**src/rtl/fsm1_arb_pkg.sv**
```systemverilog
// Shared types and constants for the fsm1 round-robin arbiter/sequencer.
// Latency: n/a (package only).
// Backpressure: n/a (package only).
//
// Contents:
//   MAX_NREQ      largest supported requester count
//   arb_state_e   sequencer state encoding; A_XXX marks an unreachable encoding
//   ptr_width()   index width for a given requester count (at least 1 bit)
package fsm1_arb_pkg;

  localparam int MAX_NREQ = 16;

  // A_XXX is never entered by legal operation. Driving it from the default
  // branch poisons state and outputs so an illegal encoding is obvious in
  // simulation instead of being silently recovered.
  typedef enum logic [1:0] {
    A_IDLE = 2'b00,
    A_GO   = 2'b01,
    A_WAIT = 2'b10,
    A_XXX  = 2'bxx
  } arb_state_e;

  // Index width for a requester vector. A single requester still needs a
  // one-bit pointer so the ports and registers have a legal width.
  function automatic int ptr_width(input int n);
    return (n > 1) ? $clog2(n) : 1;
  endfunction

endpackage

```
**src/rtl/fsm1_rr_pick.sv**
```systemverilog
// Round-robin winner selection: first set request scanning ptr, ptr+1, ... mod NREQ.
// Latency: purely combinational, zero cycles.
// Backpressure: none; the caller decides when the result is consumed.
//
// Ports:
//   req      in   NREQ  level request vector
//   ptr      in   PW    highest-priority index for this scan (must be < NREQ)
//   win_oh   out  NREQ  one-hot winner, zero when no request is set
//   win_idx  out  PW    binary index of the winner, zero when no request is set
//   win_vld  out  1     at least one request was set
module fsm1_rr_pick
  import fsm1_arb_pkg::*;
#(
  parameter int NREQ = 4,
  parameter int PW   = ptr_width(NREQ)
) (
  input  logic [NREQ-1:0] req,
  input  logic [PW-1:0]   ptr,
  output logic [NREQ-1:0] win_oh,
  output logic [PW-1:0]   win_idx,
  output logic            win_vld
);

  // Walk the requesters in priority order starting at ptr. The index wraps
  // by a single subtraction because ptr is always below NREQ, so the sum
  // never reaches 2*NREQ and no divider is needed.
  always_comb begin : pick
    int idx;
    win_oh  = '0;
    win_idx = '0;
    win_vld = 1'b0;
    idx     = 0;
    for (int i = 0; i < NREQ; i++) begin
      idx = int'(ptr) + i;
      if (idx >= NREQ) begin
        idx = idx - NREQ;
      end
      if (!win_vld && req[idx]) begin
        win_vld     = 1'b1;
        win_idx     = PW'(idx);
        win_oh[idx] = 1'b1;
      end
    end
  end

endmodule

```
**src/rtl/fsm1_arb.sv**
```systemverilog
// Round-robin arbiter sharing one go/ds read engine among NREQ requesters.
// Latency: req in IDLE cycle N -> gnt+go in N+1; ds cycle k -> next go earliest k+2 (k+1 with lock).
// Backpressure: requests wait at level until granted; the engine paces transfers via ds.
//
// Ports:
//   clk        in   1     clock, all state on posedge
//   rst_n      in   1     synchronous active-low reset
//   req        in   NREQ  level request per requester
//   gnt        out  NREQ  one-hot grant, held for the whole transfer
//   done       out  NREQ  one-cycle completion pulse to the granted requester (same cycle as ds)
//   go         out  1     start strobe to the read engine
//   rd         in   1     engine read-phase indicator, counted while waiting
//   ds         in   1     engine done strobe
//   busy       out  1     high in any state other than IDLE
//   wcnt       out  CNTW  rd-cycle count of the last completed transfer (saturating)
//   proto_err  out  1     sticky: ds seen while no transfer was waiting for it
//   lock       in   NREQ  present only when FSM1_ARB_LOCK_EN is defined: winner keeps the
//                         grant for a back-to-back transfer
//
// Build option: FSM1_ARB_LOCK_EN adds the lock port and the back-to-back path.
module fsm1_arb
  import fsm1_arb_pkg::*;
#(
  parameter int NREQ = 4,
  parameter int CNTW = 8
) (
  input  logic            clk,
  input  logic            rst_n,
  input  logic [NREQ-1:0] req,
  output logic [NREQ-1:0] gnt,
  output logic [NREQ-1:0] done,
  output logic            go,
  input  logic            rd,
  input  logic            ds,
  output logic            busy,
  output logic [CNTW-1:0] wcnt,
  output logic            proto_err
`ifdef FSM1_ARB_LOCK_EN
  ,
  input  logic [NREQ-1:0] lock
`endif
);

  localparam int              PW      = ptr_width(NREQ);
  localparam logic [CNTW-1:0] CNT_MAX = '1;
  localparam logic [PW-1:0]   IDX_TOP = PW'(NREQ - 1);

  // ---------------------------------------------------------------------------
  // State
  // ---------------------------------------------------------------------------
  arb_state_e      state_q,  state_nxt;
  logic [NREQ-1:0] gnt_q,    gnt_nxt;
  logic [PW-1:0]   ptr_q,    ptr_nxt;
  logic [PW-1:0]   win_q,    win_nxt;
  logic [CNTW-1:0] cnt_q,    cnt_nxt;
  logic [CNTW-1:0] wcnt_q,   wcnt_nxt;
  logic            err_q,    err_nxt;

  // ---------------------------------------------------------------------------
  // Arbitration
  // ---------------------------------------------------------------------------
  logic [NREQ-1:0] pick_oh;
  logic [PW-1:0]   pick_idx;
  logic            pick_vld;

  fsm1_rr_pick #(
    .NREQ (NREQ),
    .PW   (PW)
  ) u_pick (
    .req     (req),
    .ptr     (ptr_q),
    .win_oh  (pick_oh),
    .win_idx (pick_idx),
    .win_vld (pick_vld)
  );

  // ---------------------------------------------------------------------------
  // Helpers
  // ---------------------------------------------------------------------------
  // rd-cycle count including the current cycle. Used both for the running
  // count and for the report on ds, so an rd coinciding with ds is counted.
  logic [CNTW-1:0] cnt_inc;
  assign cnt_inc = (rd && (cnt_q != CNT_MAX)) ? cnt_q + 1'b1 : cnt_q;

  // Priority moves to the requester just after the winner. With NREQ=1
  // IDX_TOP is 0, so the pointer stays 0.
  logic [PW-1:0] ptr_after_win;
  assign ptr_after_win = (win_q >= IDX_TOP) ? '0 : win_q + 1'b1;

  // Back-to-back hold: only the current winner's lock counts, and only
  // while it is still requesting.
  logic keep_gnt;
`ifdef FSM1_ARB_LOCK_EN
  assign keep_gnt = lock[win_q] & req[win_q];
`else
  assign keep_gnt = 1'b0;
`endif

  // ---------------------------------------------------------------------------
  // Next state and decoded outputs
  // ---------------------------------------------------------------------------
  always_comb begin
    state_nxt = state_q;
    gnt_nxt   = gnt_q;
    ptr_nxt   = ptr_q;
    win_nxt   = win_q;
    cnt_nxt   = cnt_q;
    wcnt_nxt  = wcnt_q;
    err_nxt   = err_q;
    go        = 1'b0;
    busy      = 1'b1;
    done      = '0;

    case (state_q)
      A_IDLE: begin
        busy    = 1'b0;
        gnt_nxt = '0;
        if (ds) begin
          err_nxt = 1'b1;
        end
        if (pick_vld) begin
          gnt_nxt   = pick_oh;
          win_nxt   = pick_idx;
          cnt_nxt   = '0;
          state_nxt = A_GO;
        end
      end

      A_GO: begin
        go = 1'b1;
        // The engine has not been started yet, so a ds here cannot belong
        // to this transfer.
        if (ds) begin
          err_nxt = 1'b1;
        end
        state_nxt = A_WAIT;
      end

      A_WAIT: begin
        cnt_nxt = cnt_inc;
        if (ds) begin
          // A reset in the ds cycle aborts the transfer, so suppress the
          // completion pulse along with it.
          done     = rst_n ? gnt_q : '0;
          wcnt_nxt = cnt_inc;
          if (keep_gnt) begin
            cnt_nxt   = '0;
            state_nxt = A_GO;
          end else begin
            gnt_nxt   = '0;
            ptr_nxt   = ptr_after_win;
            state_nxt = A_IDLE;
          end
        end
      end

      default: begin
        state_nxt = A_XXX;
        gnt_nxt   = 'x;
        ptr_nxt   = 'x;
        win_nxt   = 'x;
        cnt_nxt   = 'x;
        wcnt_nxt  = 'x;
        err_nxt   = 1'bx;
        go        = 1'bx;
        busy      = 1'bx;
        done      = 'x;
      end
    endcase
  end

  // ---------------------------------------------------------------------------
  // Registers
  // ---------------------------------------------------------------------------
  always_ff @(posedge clk) begin
    if (!rst_n) begin
      state_q <= A_IDLE;
      gnt_q   <= '0;
      ptr_q   <= '0;
      win_q   <= '0;
      cnt_q   <= '0;
      wcnt_q  <= '0;
      err_q   <= 1'b0;
    end else begin
      state_q <= state_nxt;
      gnt_q   <= gnt_nxt;
      ptr_q   <= ptr_nxt;
      win_q   <= win_nxt;
      cnt_q   <= cnt_nxt;
      wcnt_q  <= wcnt_nxt;
      err_q   <= err_nxt;
    end
  end

  assign gnt       = gnt_q;
  assign wcnt      = wcnt_q;
  assign proto_err = err_q;

endmodule
```
**config.mk**
```make
export PLATFORM = asap7
export DESIGN_NAME = fsm1_arb
export DESIGN_NICKNAME = d
export VERILOG_FILES = /design/src/rtl/fsm1_arb_pkg.sv /design/src/rtl/fsm1_rr_pick.sv /design/src/rtl/fsm1_arb.sv
export SDC_FILE = /design/constraint.sdc
export NUM_CORES = 1
export LEC_CHECK = 0
export BUFFER_PORTS_ARGS = -buffer_cell BUFx2_ASAP7_75t_R
export CAP_MARGIN = 20
export CORE_MARGIN = 1
export CORE_UTILIZATION = 55
export CORNER = BC
export CTS_BUF_LIST = BUFx8_ASAP7_75t_R BUFx16f_ASAP7_75t_R
export CTS_CLUSTER_DIAMETER = 5
export DETAILED_ROUTE_END_ITERATION = 8
export PLACE_DENSITY = 0.87
export SYNTH_ARGS = -nofsm -noshare
export SYNTH_HDL_FRONTEND = slang
export SYNTH_SLANG_ARGS = --single-unit
```
**constraint.sdc**
```tcl
# times in ps, capacitances in fF
create_clock -name clk -period 195 [get_ports clk]
set_clock_uncertainty 15 [all_clocks]
set_input_delay 19.5 -clock clk [delete_from_list [all_inputs] [get_ports clk]]
set_output_delay 19.5 -clock clk [all_outputs]
set_load 3 [all_outputs]
```
**asap7_excerpts/config.mk**
```make
# Excerpt of asap7/config.mk
# The design's config.mk overrides what is set with ?=.
export DONT_USE_CELLS          = *x1p*_ASAP7* *xp*_ASAP7*
export DONT_USE_CELLS          += SDF* ICG*
export IO_PLACER_H             ?= M4
export IO_PLACER_V             ?= M5
export MIN_ROUTING_LAYER       ?= M2
export MIN_CLK_ROUTING_LAYER   ?= M4
export MAX_ROUTING_LAYER       ?= M7
```
**asap7_excerpts/tech.lef**
```lef
# Excerpt of asap7/lef/asap7_tech_1x_201209.lef
LAYER M1
  TYPE ROUTING ;
  DIRECTION VERTICAL ;
  PITCH 0.036 ;
  WIDTH 0.018 ;
END M1
LAYER M2
  TYPE ROUTING ;
  DIRECTION HORIZONTAL ;
  WIDTH 0.018 ;
  PITCH 0.045 0.036 ;
END M2
LAYER M3
  TYPE ROUTING ;
  DIRECTION VERTICAL ;
  PITCH 0.036 ;
  WIDTH 0.018 ;
END M3
LAYER M4
  TYPE ROUTING ;
  DIRECTION HORIZONTAL ;
  PITCH 0.048 ;
  WIDTH 0.024 ;
END M4
LAYER M5
  TYPE ROUTING ;
  DIRECTION VERTICAL ;
  PITCH 0.048 ;
  WIDTH 0.024 ;
END M5
LAYER M6
  TYPE ROUTING ;
  DIRECTION HORIZONTAL ;
  PITCH 0.064 ;
  WIDTH 0.032 ;
END M6
LAYER M7
  TYPE ROUTING ;
  DIRECTION VERTICAL ;
  PITCH 0.064 ;
  WIDTH 0.032 ;
  TYPE ROUTING ;
  DIRECTION VERTICAL ;
END M7
# Excerpt of asap7/lef/asap7sc7p5t_28_R_1x_220121a.lef
SITE asap7sc7p5t
  CLASS CORE ;
  SIZE 0.054 BY 0.270 ;
END asap7sc7p5t
```
**asap7_excerpts/setRC.tcl**
```tcl
# Excerpt of asap7/setRC.tcl
# kohm/um and fF/um, for estimates until the routed wires are extracted.
set_layer_rc -layer M2 -resistance 4.62311E-02 -capacitance 1.84542E-01
set_layer_rc -layer M3 -resistance 3.63251E-02 -capacitance 1.53955E-01
set_layer_rc -layer M4 -resistance 2.03083E-02 -capacitance 1.89434E-01
set_layer_rc -layer M5 -resistance 1.93005E-02 -capacitance 1.71593E-01
set_layer_rc -layer M6 -resistance 1.18619E-02 -capacitance 1.76146E-01
set_layer_rc -layer M7 -resistance 1.25311E-02 -capacitance 1.47030E-01
set_wire_rc -signal -resistance 3.23151E-02 -capacitance 1.73323E-01
set_wire_rc -clock -resistance 5.13971E-02 -capacitance 1.44549E-01
```
**asap7_excerpts/cells.lib**
```liberty
/* Excerpt of the cell library that the flow read, with its values unchanged. It holds, for a
   selection of cell families, the type with the most total area after synthesis. It also covers
   part of the worst setup path after layout. Delay tables are given for some arcs of that path, cut
   to the rows and columns near its slews and loads. Further tables are examples, with their first
   few index points only. Units and nominal conditions, the same in each file, are given once.
   Everything else is left out. */
/* asap7/lib/NLDM/asap7sc7p5t_AO_RVT_FF_nldm_211120.lib.gz */
library (asap7sc7p5t_AO_RVT_FF_nldm_211120) {
  delay_model : table_lookup;
  capacitive_load_unit (1,ff);
  leakage_power_unit : "1pW";
  time_unit : "1ps";
  voltage_unit : "1V";
  nom_temperature : 0;
  nom_voltage : 0.77;
  operating_conditions (PVT_0P77V_0C) {
    process : 1;
    temperature : 0;
    voltage : 0.77;
  }
  cell (AO21x1_ASAP7_75t_R) {
    area : 0.08748;
    leakage_power () {
      value : 82.0151;
    }
    pin (Y) {
      direction : output;
      function : "(A1 * A2) + (B)";
    }
    pin (A1) {
      direction : input;
      capacitance : 0.620008;
    }
    pin (A2) {
      direction : input;
      capacitance : 0.634173;
    }
    pin (B) {
      direction : input;
      capacitance : 0.634463;
    }
  }
}
/* asap7/lib/NLDM/asap7sc7p5t_INVBUF_RVT_FF_nldm_220122.lib.gz */
library (asap7sc7p5t_INVBUF_RVT_FF_nldm_211120) {
  lu_table_template (delay_template_7x7_x1) {
    variable_1 : input_net_transition;
    variable_2 : total_output_net_capacitance;
  }
  power_lut_template (power_template_7x7_x1) {
    variable_1 : input_transition_time;
    variable_2 : total_output_net_capacitance;
  }
  cell (BUFx2_ASAP7_75t_R) {
    area : 0.0729;
    pin (Y) {
      direction : output;
      function : "A";
      timing () {
        related_pin : "A";
        timing_sense : positive_unate;
        timing_type : combinational;
        cell_rise (delay_template_7x7_x1) {
          index_1 ("5, 10, 20");
          index_2 ("2.88, 5.76, 11.52");
          values ( \
            "15.1458, 19.2469, 27.0069", \
            "16.6819, 20.7855, 28.5441", \
            "19.4002, 23.4934, 31.2509" \
          );
        }
      }
    }
    pin (A) {
      direction : input;
      capacitance : 0.577042;
    }
  }
  cell (INVx1_ASAP7_75t_R) {
    area : 0.04374;
    leakage_power () {
      value : 32.6162;
    }
    pin (Y) {
      direction : output;
      function : "!A";
      internal_power () {
        related_pin : "A";
        rise_power (power_template_7x7_x1) {
          index_1 ("5, 10, 20");
          index_2 ("0.72, 1.44");
          values ( \
            "0.156114, 0.160783", \
            "0.150311, 0.153121", \
            "0.152338, 0.153436" \
          );
        }
      }
    }
    pin (A) {
      direction : input;
      capacitance : 0.683716;
    }
  }
  cell (INVx3_ASAP7_75t_R) {
    area : 0.0729;
    pin (Y) {
      direction : output;
      function : "!A";
      timing () {
        related_pin : "A";
        timing_sense : negative_unate;
        timing_type : combinational;
        cell_rise (delay_template_7x7_x1) {
          index_1 ("20, 40");
          index_2 ("5.76, 11.52");
          values ( \
            "13.0249, 18.538", \
            "17.4437, 24.6843" \
          );
        }
      }
    }
    pin (A) {
      direction : input;
      capacitance : 1.95945;
    }
  }
}
/* asap7/lib/NLDM/asap7sc7p5t_SIMPLE_RVT_FF_nldm_211120.lib.gz */
library (asap7sc7p5t_SIMPLE_RVT_FF_nldm_250407) {
  lu_table_template (delay_template_7x7) {
    variable_1 : input_net_transition;
    variable_2 : total_output_net_capacitance;
  }
  cell (AND2x4_ASAP7_75t_R) {
    area : 0.1458;
    pin (Y) {
      direction : output;
      function : "(A * B)";
      timing () {
        related_pin : "A";
        timing_sense : positive_unate;
        timing_type : combinational;
        cell_rise (delay_template_7x7) {
          index_1 ("20, 40, 80");
          index_2 ("2.88, 5.76, 11.52, 23.04");
          values ( \
            "16.8354, 19.3491, 23.6948, 31.6259", \
            "19.2631, 21.8257, 26.2379, 34.2473", \
            "22.5092, 25.1424, 29.6168, 37.6645" \
          );
        }
      }
    }
    pin (A) {
      direction : input;
      capacitance : 1.12829;
    }
    pin (B) {
      direction : input;
      capacitance : 1.0873;
    }
  }
  cell (AND3x1_ASAP7_75t_R) {
    area : 0.08748;
    cell_leakage_power : 64.4823;
    leakage_power () {
      value : 64.4823;
    }
    pin (Y) {
      direction : output;
      function : "(A * B * C)";
      timing () {
        related_pin : "C";
        timing_sense : positive_unate;
        timing_type : combinational;
        cell_rise (delay_template_7x7) {
          index_1 ("10, 20");
          index_2 ("0.72, 1.44, 2.88");
          values ( \
            "17.804, 20.4043, 24.8589", \
            "19.0026, 21.6116, 26.0782" \
          );
        }
      }
    }
    pin (A) {
      direction : input;
      capacitance : 0.653322;
    }
    pin (B) {
      direction : input;
      capacitance : 0.612447;
    }
    pin (C) {
      direction : input;
      capacitance : 0.645417;
    }
  }
}
/* asap7/lib/NLDM/asap7sc7p5t_SEQ_RVT_FF_nldm_220123.lib */
library (asap7sc7p5t_SEQ_RVT_FF_nldm_220123) {
  lu_table_template (delay_template_7x7) {
    variable_1 : input_net_transition;
    variable_2 : total_output_net_capacitance;
  }
  power_lut_template (passive_power_template_7x1) {
    variable_1 : input_transition_time;
  }
  cell (DFFHQNx1_ASAP7_75t_R) {
    area : 0.2916;
    leakage_power () {
      value : 150.698;
    }
    pin (QN) {
      direction : output;
      function : "IQN";
    }
    pin (CLK) {
      direction : input;
      capacitance : 0.52201;
      internal_power () {
        when : "(!D * !QN)";
        fall_power (passive_power_template_7x1) {
          index_1 ("5, 10, 20");
          values ( \
            "0.729938, 0.724046, 0.718802" \
          );
        }
      }
    }
    pin (D) {
      direction : input;
      capacitance : 0.62135;
    }
    ff (IQN,IQNN) {
      clocked_on : "CLK";
      next_state : "!D";
    }
  }
  cell (DFFHQNx2_ASAP7_75t_R) {
    area : 0.30618;
    pin (QN) {
      direction : output;
      function : "IQN";
      timing () {
        related_pin : "CLK";
        timing_sense : non_unate;
        timing_type : rising_edge;
        cell_fall (delay_template_7x7) {
          index_1 ("5, 10, 20");
          index_2 ("1.44, 2.88");
          values ( \
            "39.9083, 43.9944", \
            "41.4538, 45.5373", \
            "44.188, 48.2708" \
          );
        }
      }
    }
    pin (CLK) {
      direction : input;
      capacitance : 0.521959;
    }
    pin (D) {
      direction : input;
      capacitance : 0.621553;
    }
    ff (IQN,IQNN) {
      clocked_on : "CLK";
      next_state : "!D";
    }
  }
}
```
## Word level (Yosys, flattened, before mapping)

Cells that the tools add are included.

- $add $sub $neg: 9
- Multiply operators: 0
- Divide/modulo/power cells: 0
- Magnitude comparators: 13
- Equal/unequal tests: 6
- Shift-type cells: 0
- Multiplexer cells: 59
- Bitwise gates (word level): 7
- Reduce and logical (&&, ||, !) cells: 21

Operator list:

| operator | count |
|---|---|
| $ge 32x1->1 const B | 4 |
| $lt 32x4->1 const B | 4 |
| $mux 32 | 4 |
| $ge 32x4->1 const B | 3 |
| $sub 32x4->32 const B | 3 |
| $mux 4 | 8 |
| $mux 8 | 4 |
| $mux 2 | 11 |
| $mux 1 | 18 |
| $pmux 4 s2 | 2 |
| $pmux 8 s2 | 1 |
| $or 4x4->4 | 3 |
| $reduce_and 2->1 | 6 |
| $add 8x1->8 const B | 1 |
| $bmux 1 s2 | 4 |
| $demux 1 s2 | 4 |
| $logic_and 1x1->1 | 8 |
| $ne 8x8->1 const B | 1 |
| $add 2x2->3 const B | 2 |
| $pmux 2 s3 | 1 |
| $reduce_or 2->1 | 3 |
| $ne 2x2->1 const B | 2 |
| $not 1->1 | 4 |
| $pmux 1 s2 | 2 |
| other kinds (10) | 12 |

- Bits in registers: 27
- Bits in latches: 0
- Memory bits (writable): 0
- ROM bits: 0
- Input bits: 8
- Output and inout port bits: 19
- Logic and storage cells: 122
- Memories kept: 0

## Longest topological paths before layout

- Depth after elaboration: 17
- Depth in mapped cells: 6
- Gate-level depth less buffers: 4

## By module

From an unflattened synthesis, not the netlist that was laid out.

- Cells, all modules: 201
- Area total of the unflattened synthesis: 24.319 µm²

Modules (own cells, without submodules):

| module | times used | cells an instance | area each (µm²) | sequential area each (µm²) |
|---|---|---|---|---|
| fsm1_arb | 1 | 172 | 21.068 | 7.873 |
| fsm1_rr_pick | 1 | 29 | 3.251 | 0.000 |

## Worst setup path before layout

OpenSTA, ideal clock, no wires.

- Path kind: register to register
- Start: register cnt_q[3]
- End: register wcnt_q[4], in the netlist wcnt[4]
- Setup time: 14.1 ps
- Data arrival time: 157.8 ps
- Data required time: 165.9 ps
- Setup slack: 8.1 ps
- Cell stages (with the launch flop): 6
- Buffers on the path: 1
- Clock period less this slack: 186.9 ps
- Cells stage by stage: DFFHQNx1 BUFx6f OR5x1 AND5x2 OR4x2 NAND3x1

- Cells in the longest elaborated chain, start to end: 5
- Elaborated cells on any way between the ends: 6
- Classes of those cells: add/sub: 1; eq/ne: 1; mux: 3; reduce/logical: 1

RTL lines:

| element | RTL line | RTL |
|---|---|---|
| start: declaration | fsm1_arb.sv:55 | `logic [CNTW-1:0] cnt_q, cnt_nxt;` |
| start signal: assignment | fsm1_arb.sv:189 | `cnt_q <= cnt_nxt;` |
| parallel branches: the longest is 2 deep, another holds $add 8x1->8 | n/a |  |
| $mux 8 * | fsm1_arb.sv:83 | `assign cnt_inc = (rd && (cnt_q != CNT_MAX)) ? cnt_q + 1'b1 : cnt_q;` |
| $mux 8 * | fsm1_arb.sv:141 | `if (ds) begin` |
| $mux 8 * | fsm1_arb.sv:114 | `case (state_q)` |
| end signal: assignment | fsm1_arb.sv:190 | `wcnt_q <= wcnt_nxt;` |
| end: declaration | fsm1_arb.sv:56 | `logic [CNTW-1:0] wcnt_q, wcnt_nxt;` |

Every way passes the cells marked *. The select of a mux whose other input is x is not followed.
A chain may end at the register's enable or synchronous reset.

## Worst setup path after layout

- Start: register state_q[1]
- End: output done[0]

- Cells in the longest elaborated chain, start to end: 3
- Elaborated cells on any way between the ends: 5
- Classes of those cells: eq/ne: 2; mux: 1; reduce/logical: 2

RTL lines:

| element | RTL line | RTL |
|---|---|---|
| start: declaration | fsm1_arb.sv:51 | `arb_state_e state_q, state_nxt;` |
| start signal: assignment | fsm1_arb.sv:185 | `state_q <= state_nxt;` |
| $eq 2x1->1 or $logic_not 2->1 (tied branches) | fsm1_arb.sv:114 |  |
| $reduce_or 2->1 (no source line) | n/a |  |
| $pmux 4 s2 * | fsm1_arb.sv:114 |  |
| end: declaration | fsm1_arb.sv:31 | `output logic [NREQ-1:0] done,` |

Every way passes the cells marked *; elsewhere a longest branch is shown, timed or not.

## Use of the excerpt's cells after synthesis

Instances and area:

| cell | count | total area (µm²) |
|---|---|---|
| DFFHQNx1 | 27 | 7.873 |
| INVx1 | 33 | 1.443 |
| AO21x1 | 16 | 1.400 |
| AND3x1 | 14 | 1.225 |
| BUFx2 | 7 | 0.510 |
| types not in the excerpt (26) | 93 | 10.250 |
| all cells | 190 | 22.701 |

## Slew, load and delay along the final worst setup path

Loads are pin plus wire capacitance. Wire resistance can move a delay away from a plain table lookup.

- Path kind: register to output
- Launch clock arrival: 35.0 ps

Arcs:

| cell | arc | transitions | input wire delay (ps) | input slew (ps) | load (fF) | arc delay (ps) |
|---|---|---|---|---|---|---|
| DFFHQNx2 | CLK to QN | rise to fall | 0.0 | 13.7 | 2.85 | 46.4 |
| INVx3 | A to Y | fall to rise | 0.2 | 20.8 | 9.23 | 15.9 |
| AND2x4 | A to Y | rise to rise | 1.4 | 24.4 | 6.89 | 20.5 |
| AND3x1 | C to Y | rise to rise | 0.7 | 15.5 | 0.72 | 18.4 |
| BUFx2 | A to Y | rise to rise | 0.1 | 9.2 | 3.48 | 17.1 |

- Data arrival time: 156.2 ps
- Data required time: 160.5 ps
- Setup slack: 4.3 ps

==> results.md <==
- Sequential power share: 0.467
- Post-synthesis simple-gate area fraction: 0.259
- Adder-Cell Fraction of Synth Area: 0
- Final WS setup: 4.35 ps
- Startpoint types: flop
- Initial Utilization: 0.574
- Slew @ Worst Pin: 43.4 ps
- Grt total ovfl: 0
- Via count: 1821
- DIE AREA: 71.0 um^2
- Sequential fraction of the synthesis area: 0.347
- H-tree levels: 1
- Power density over cell area: 19200 nW/um^2
- Crit. End Element: primary output
- Syn nets: 198
- DR vias/cell: 6.77
- CP Max Fanout: 9
- IO Pins: 27
- Worst Hold Depth: 3
- M3 WL: 226 um
- Final period utilization: 0.978
- Relative slew slack: 0.864
- CTS clk-pin slew, worst paths: 14 ps
- R2r setup slk: 8 ps
- Area contributors post-synth: DFFHQNx1, INVx1, AO21x1, AND3x1, OA21x2
- Status: completed
- Post-Syn Area: 22.7 um^2
- Fraction of layout cells with a size suffix above 1: 0.345
- P_int: 0.000363 W
- Synth-to-Final Area Change: 18.3%
- Main synth FF type: DFFHQNx1
- Cells after synthesis: 190
- Critical path class: reg -> out
- Largest stage delay, worst path: about 46 ps
- WL final: ~440 um
- Hold Violations, Final: 0
- DP Cell Count: 261
- Worst endpoint data arrival time: 156 ps
- WHS: 3.08 ps
- Worst-path cell chain: INVx3, AND2x4, AND3x1, BUFx2
- Max Slew Vio Count: 0
- Combinational share of power: 0.268
- Wirelength per Cell: 1.65 um
- Die Y: between 8 and 9 um
- Worst min path class: in -> reg
- DR DRC count: 0
- Main combinational cell family by area after synthesis: compound AO/OA/AOI/OAI gates
- Post-synth top area share: 0.347
- Asr flop ratio synth: 0
- Final Critical Period: 191 ps
- Flops & latches, synth: 27
- TritonRoute pass-1 iters: 3
- RSZ-0062 raised after global routing: false
- Crit Reg-Reg Endpoint: wcnt[4]$_SDFFE_PN0P_
- Ant diodes: 0
- Required time of the worst setup path: between 150 and 200 ps
- # port buffers: 26
- WL M4: 45 um
- Max-cap violations: 0
- Sw power: 0.000151 W
- Slowest-stage cell, CP: DFFHQNx2
- Max Fclk: 5250 MHz
- Sw Ratio: 0.294
- Reg2reg path depth: 4
- CTS tree: done
- Post-Syn Area per Cell: 0.119 um^2
- Placement Rows: 23
- Num CTS Buffers: 3
- XOR/XNOR share of the synthesized area: 0.00706
- Pre-CTS setup slack: 8.90 ps
- Compound-cell area share of the yosys netlist: 0.282
- Netlist cell types: 31
- Clock sink count: 27
- Clk pwr share: 0.265
- Initial detailed-routing violation count: 43
- Largest net degree at the start of global routing: 15
- Root Buffer: BUFx8
- Cell with the most instances after synthesis: INVx1
- Non-filler cells, final: 269
- Top Metal Used: M5
- HP Start: req[0]
- Hpwl dp: 345 um
- Maximum vdd ir drop: 6.67 mV
- Core area: just under 40 um^2
- Hold Path End: gnt[0]$_SDFFE_PN0P_
- Nets: 232
- Global-route usage over all layers: 0.0817
- Worst r2r src: cnt_q[5]$_SDFFE_PN0P_
- Post-DRT Antenna Nets: 0
- Synth cell count leaders: INVx1, DFFHQNx1, AO21x1
- Leakage power: approximately 17 nW
- Post-synth top area cell: DFFHQNx1
- Setup violators final: 0
- First-pass GRT wire length: 735 um
- Ys Warns: 1
- Wl on M2: 160 um
- Max Root-Sink Buffers: 2
- Width of the die: 8.42 um
- Clk Latency, worst-skew pair: 35 ps
- Number of global-route vias before repair: 1736
- Setup TNS Final: 0 ps
- GPL Wtd Cong: approximately 0.53
[stage by stage]
step	util	cell area, um^2	power (W)
floorplan	-	22.7	0.000353
global placement	0.654	25.9	0.000379
detailed placement	0.654	25.9	0.000380
CTS	0.677	26.8	0.000514
global route	0.679	26.9	0.000528
finish	0.679	26.9	0.000514
[worst max-delay path: cells and delay by family, from the launching register on]
| family | cells | cell delay, ps |
|---|---|---|
| buffers and inverters | 2 | 33 |
| and+or+nand+nor | 2 | 39 |
| DFF | 1 | 46 |
[what timing repair did]
item	4_1_cts	5_1_grt
setup buffers	1	0
setup endpoints to repair	4	4
hold endpoints to repair	6	0
hold buffers	3	0
gates resized for setup	2	1
[metal layers]
| metal | track usage | up-vias |
|---|---|---|
| M3 | 0.176 | 99 |
| M5 | 0.0239 | 0 |
| M2 | 0.166 | 969 |
| M6 | 0 | 0 |
| M1 | - | 741 |
| M7 | 0 | - |
| M4 | 0.0306 | 12 |
[layout by cell type (no fill, tap or decap), types with 5 or more instances in the layout]
master / count
OA211x2: 6
AO21x1: 16
AND3x1: 14
BUFx2: 29
INVx1: 34
NOR2x1: 5
AND2x2: 8
OA21x2: 11
NAND2x1: 10
BUFx3: 10
DFFHQNx1: 26
AO32x1: 9
[power groups by stage]
stage	registers (W)	clock network, W	logic [W]
after detailed placement	0.000248	0	0.000132
after CTS	0.000241	0.000137	0.000137
after global placement	0.000248	0	0.000131
after global routing	0.000241	0.000144	0.000144
after floorplan	0.000246	0	0.000107
final	0.000240	0.000136	0.000138
[kinds of logic after synthesis]
kind of cell	after synthesis
AO/OA/AOI/OAI	57
XOR/XNOR	1
buffers and inverters	45
flip-flops	27
AND/OR/NAND/NOR	60
[flip-flops by register name (all words and copies together) (netlist names)]
register   flops
cnt_q          8
gnt            4
proto_err      1
ptr_q          2
state_q        2
wcnt           8
win_q          2
[layout make-up]
| type | count | area (um^2) |
|---|---|---|
| sequential | 27 | 7.89 |
| clock inverter | 1 | 0.0437 |
| clock buffer | 3 | 0.525 |
| inverter | 35 | 1.57 |
| tap | 46 | 1.34 |
| timing repair buffer | 39 | 2.99 |
| fill | 216 | 12.7 |
| multi-input combinational | 118 | 12.5 |
[worst max path at each step]
stage	from	end	cells after the start
floorplan	cnt_q[3]$_SDFFE_PN0P_	wcnt[4]$_SDFFE_PN0P_	5
global placement	cnt_q[5]$_SDFFE_PN0P_	wcnt[4]$_SDFFE_PN0P_	4
detailed placement	cnt_q[5]$_SDFFE_PN0P_	wcnt[4]$_SDFFE_PN0P_	4
CTS	state_q[1]$_SDFFE_PN0P_	done[2]	4
global route	state_q[1]$_SDFFE_PN0P_	done[3]	4
finish	state_q[1]$_SDFFE_PN0P_	done[0]	4
No activity file was read; power rests on OpenSTA's default activity.
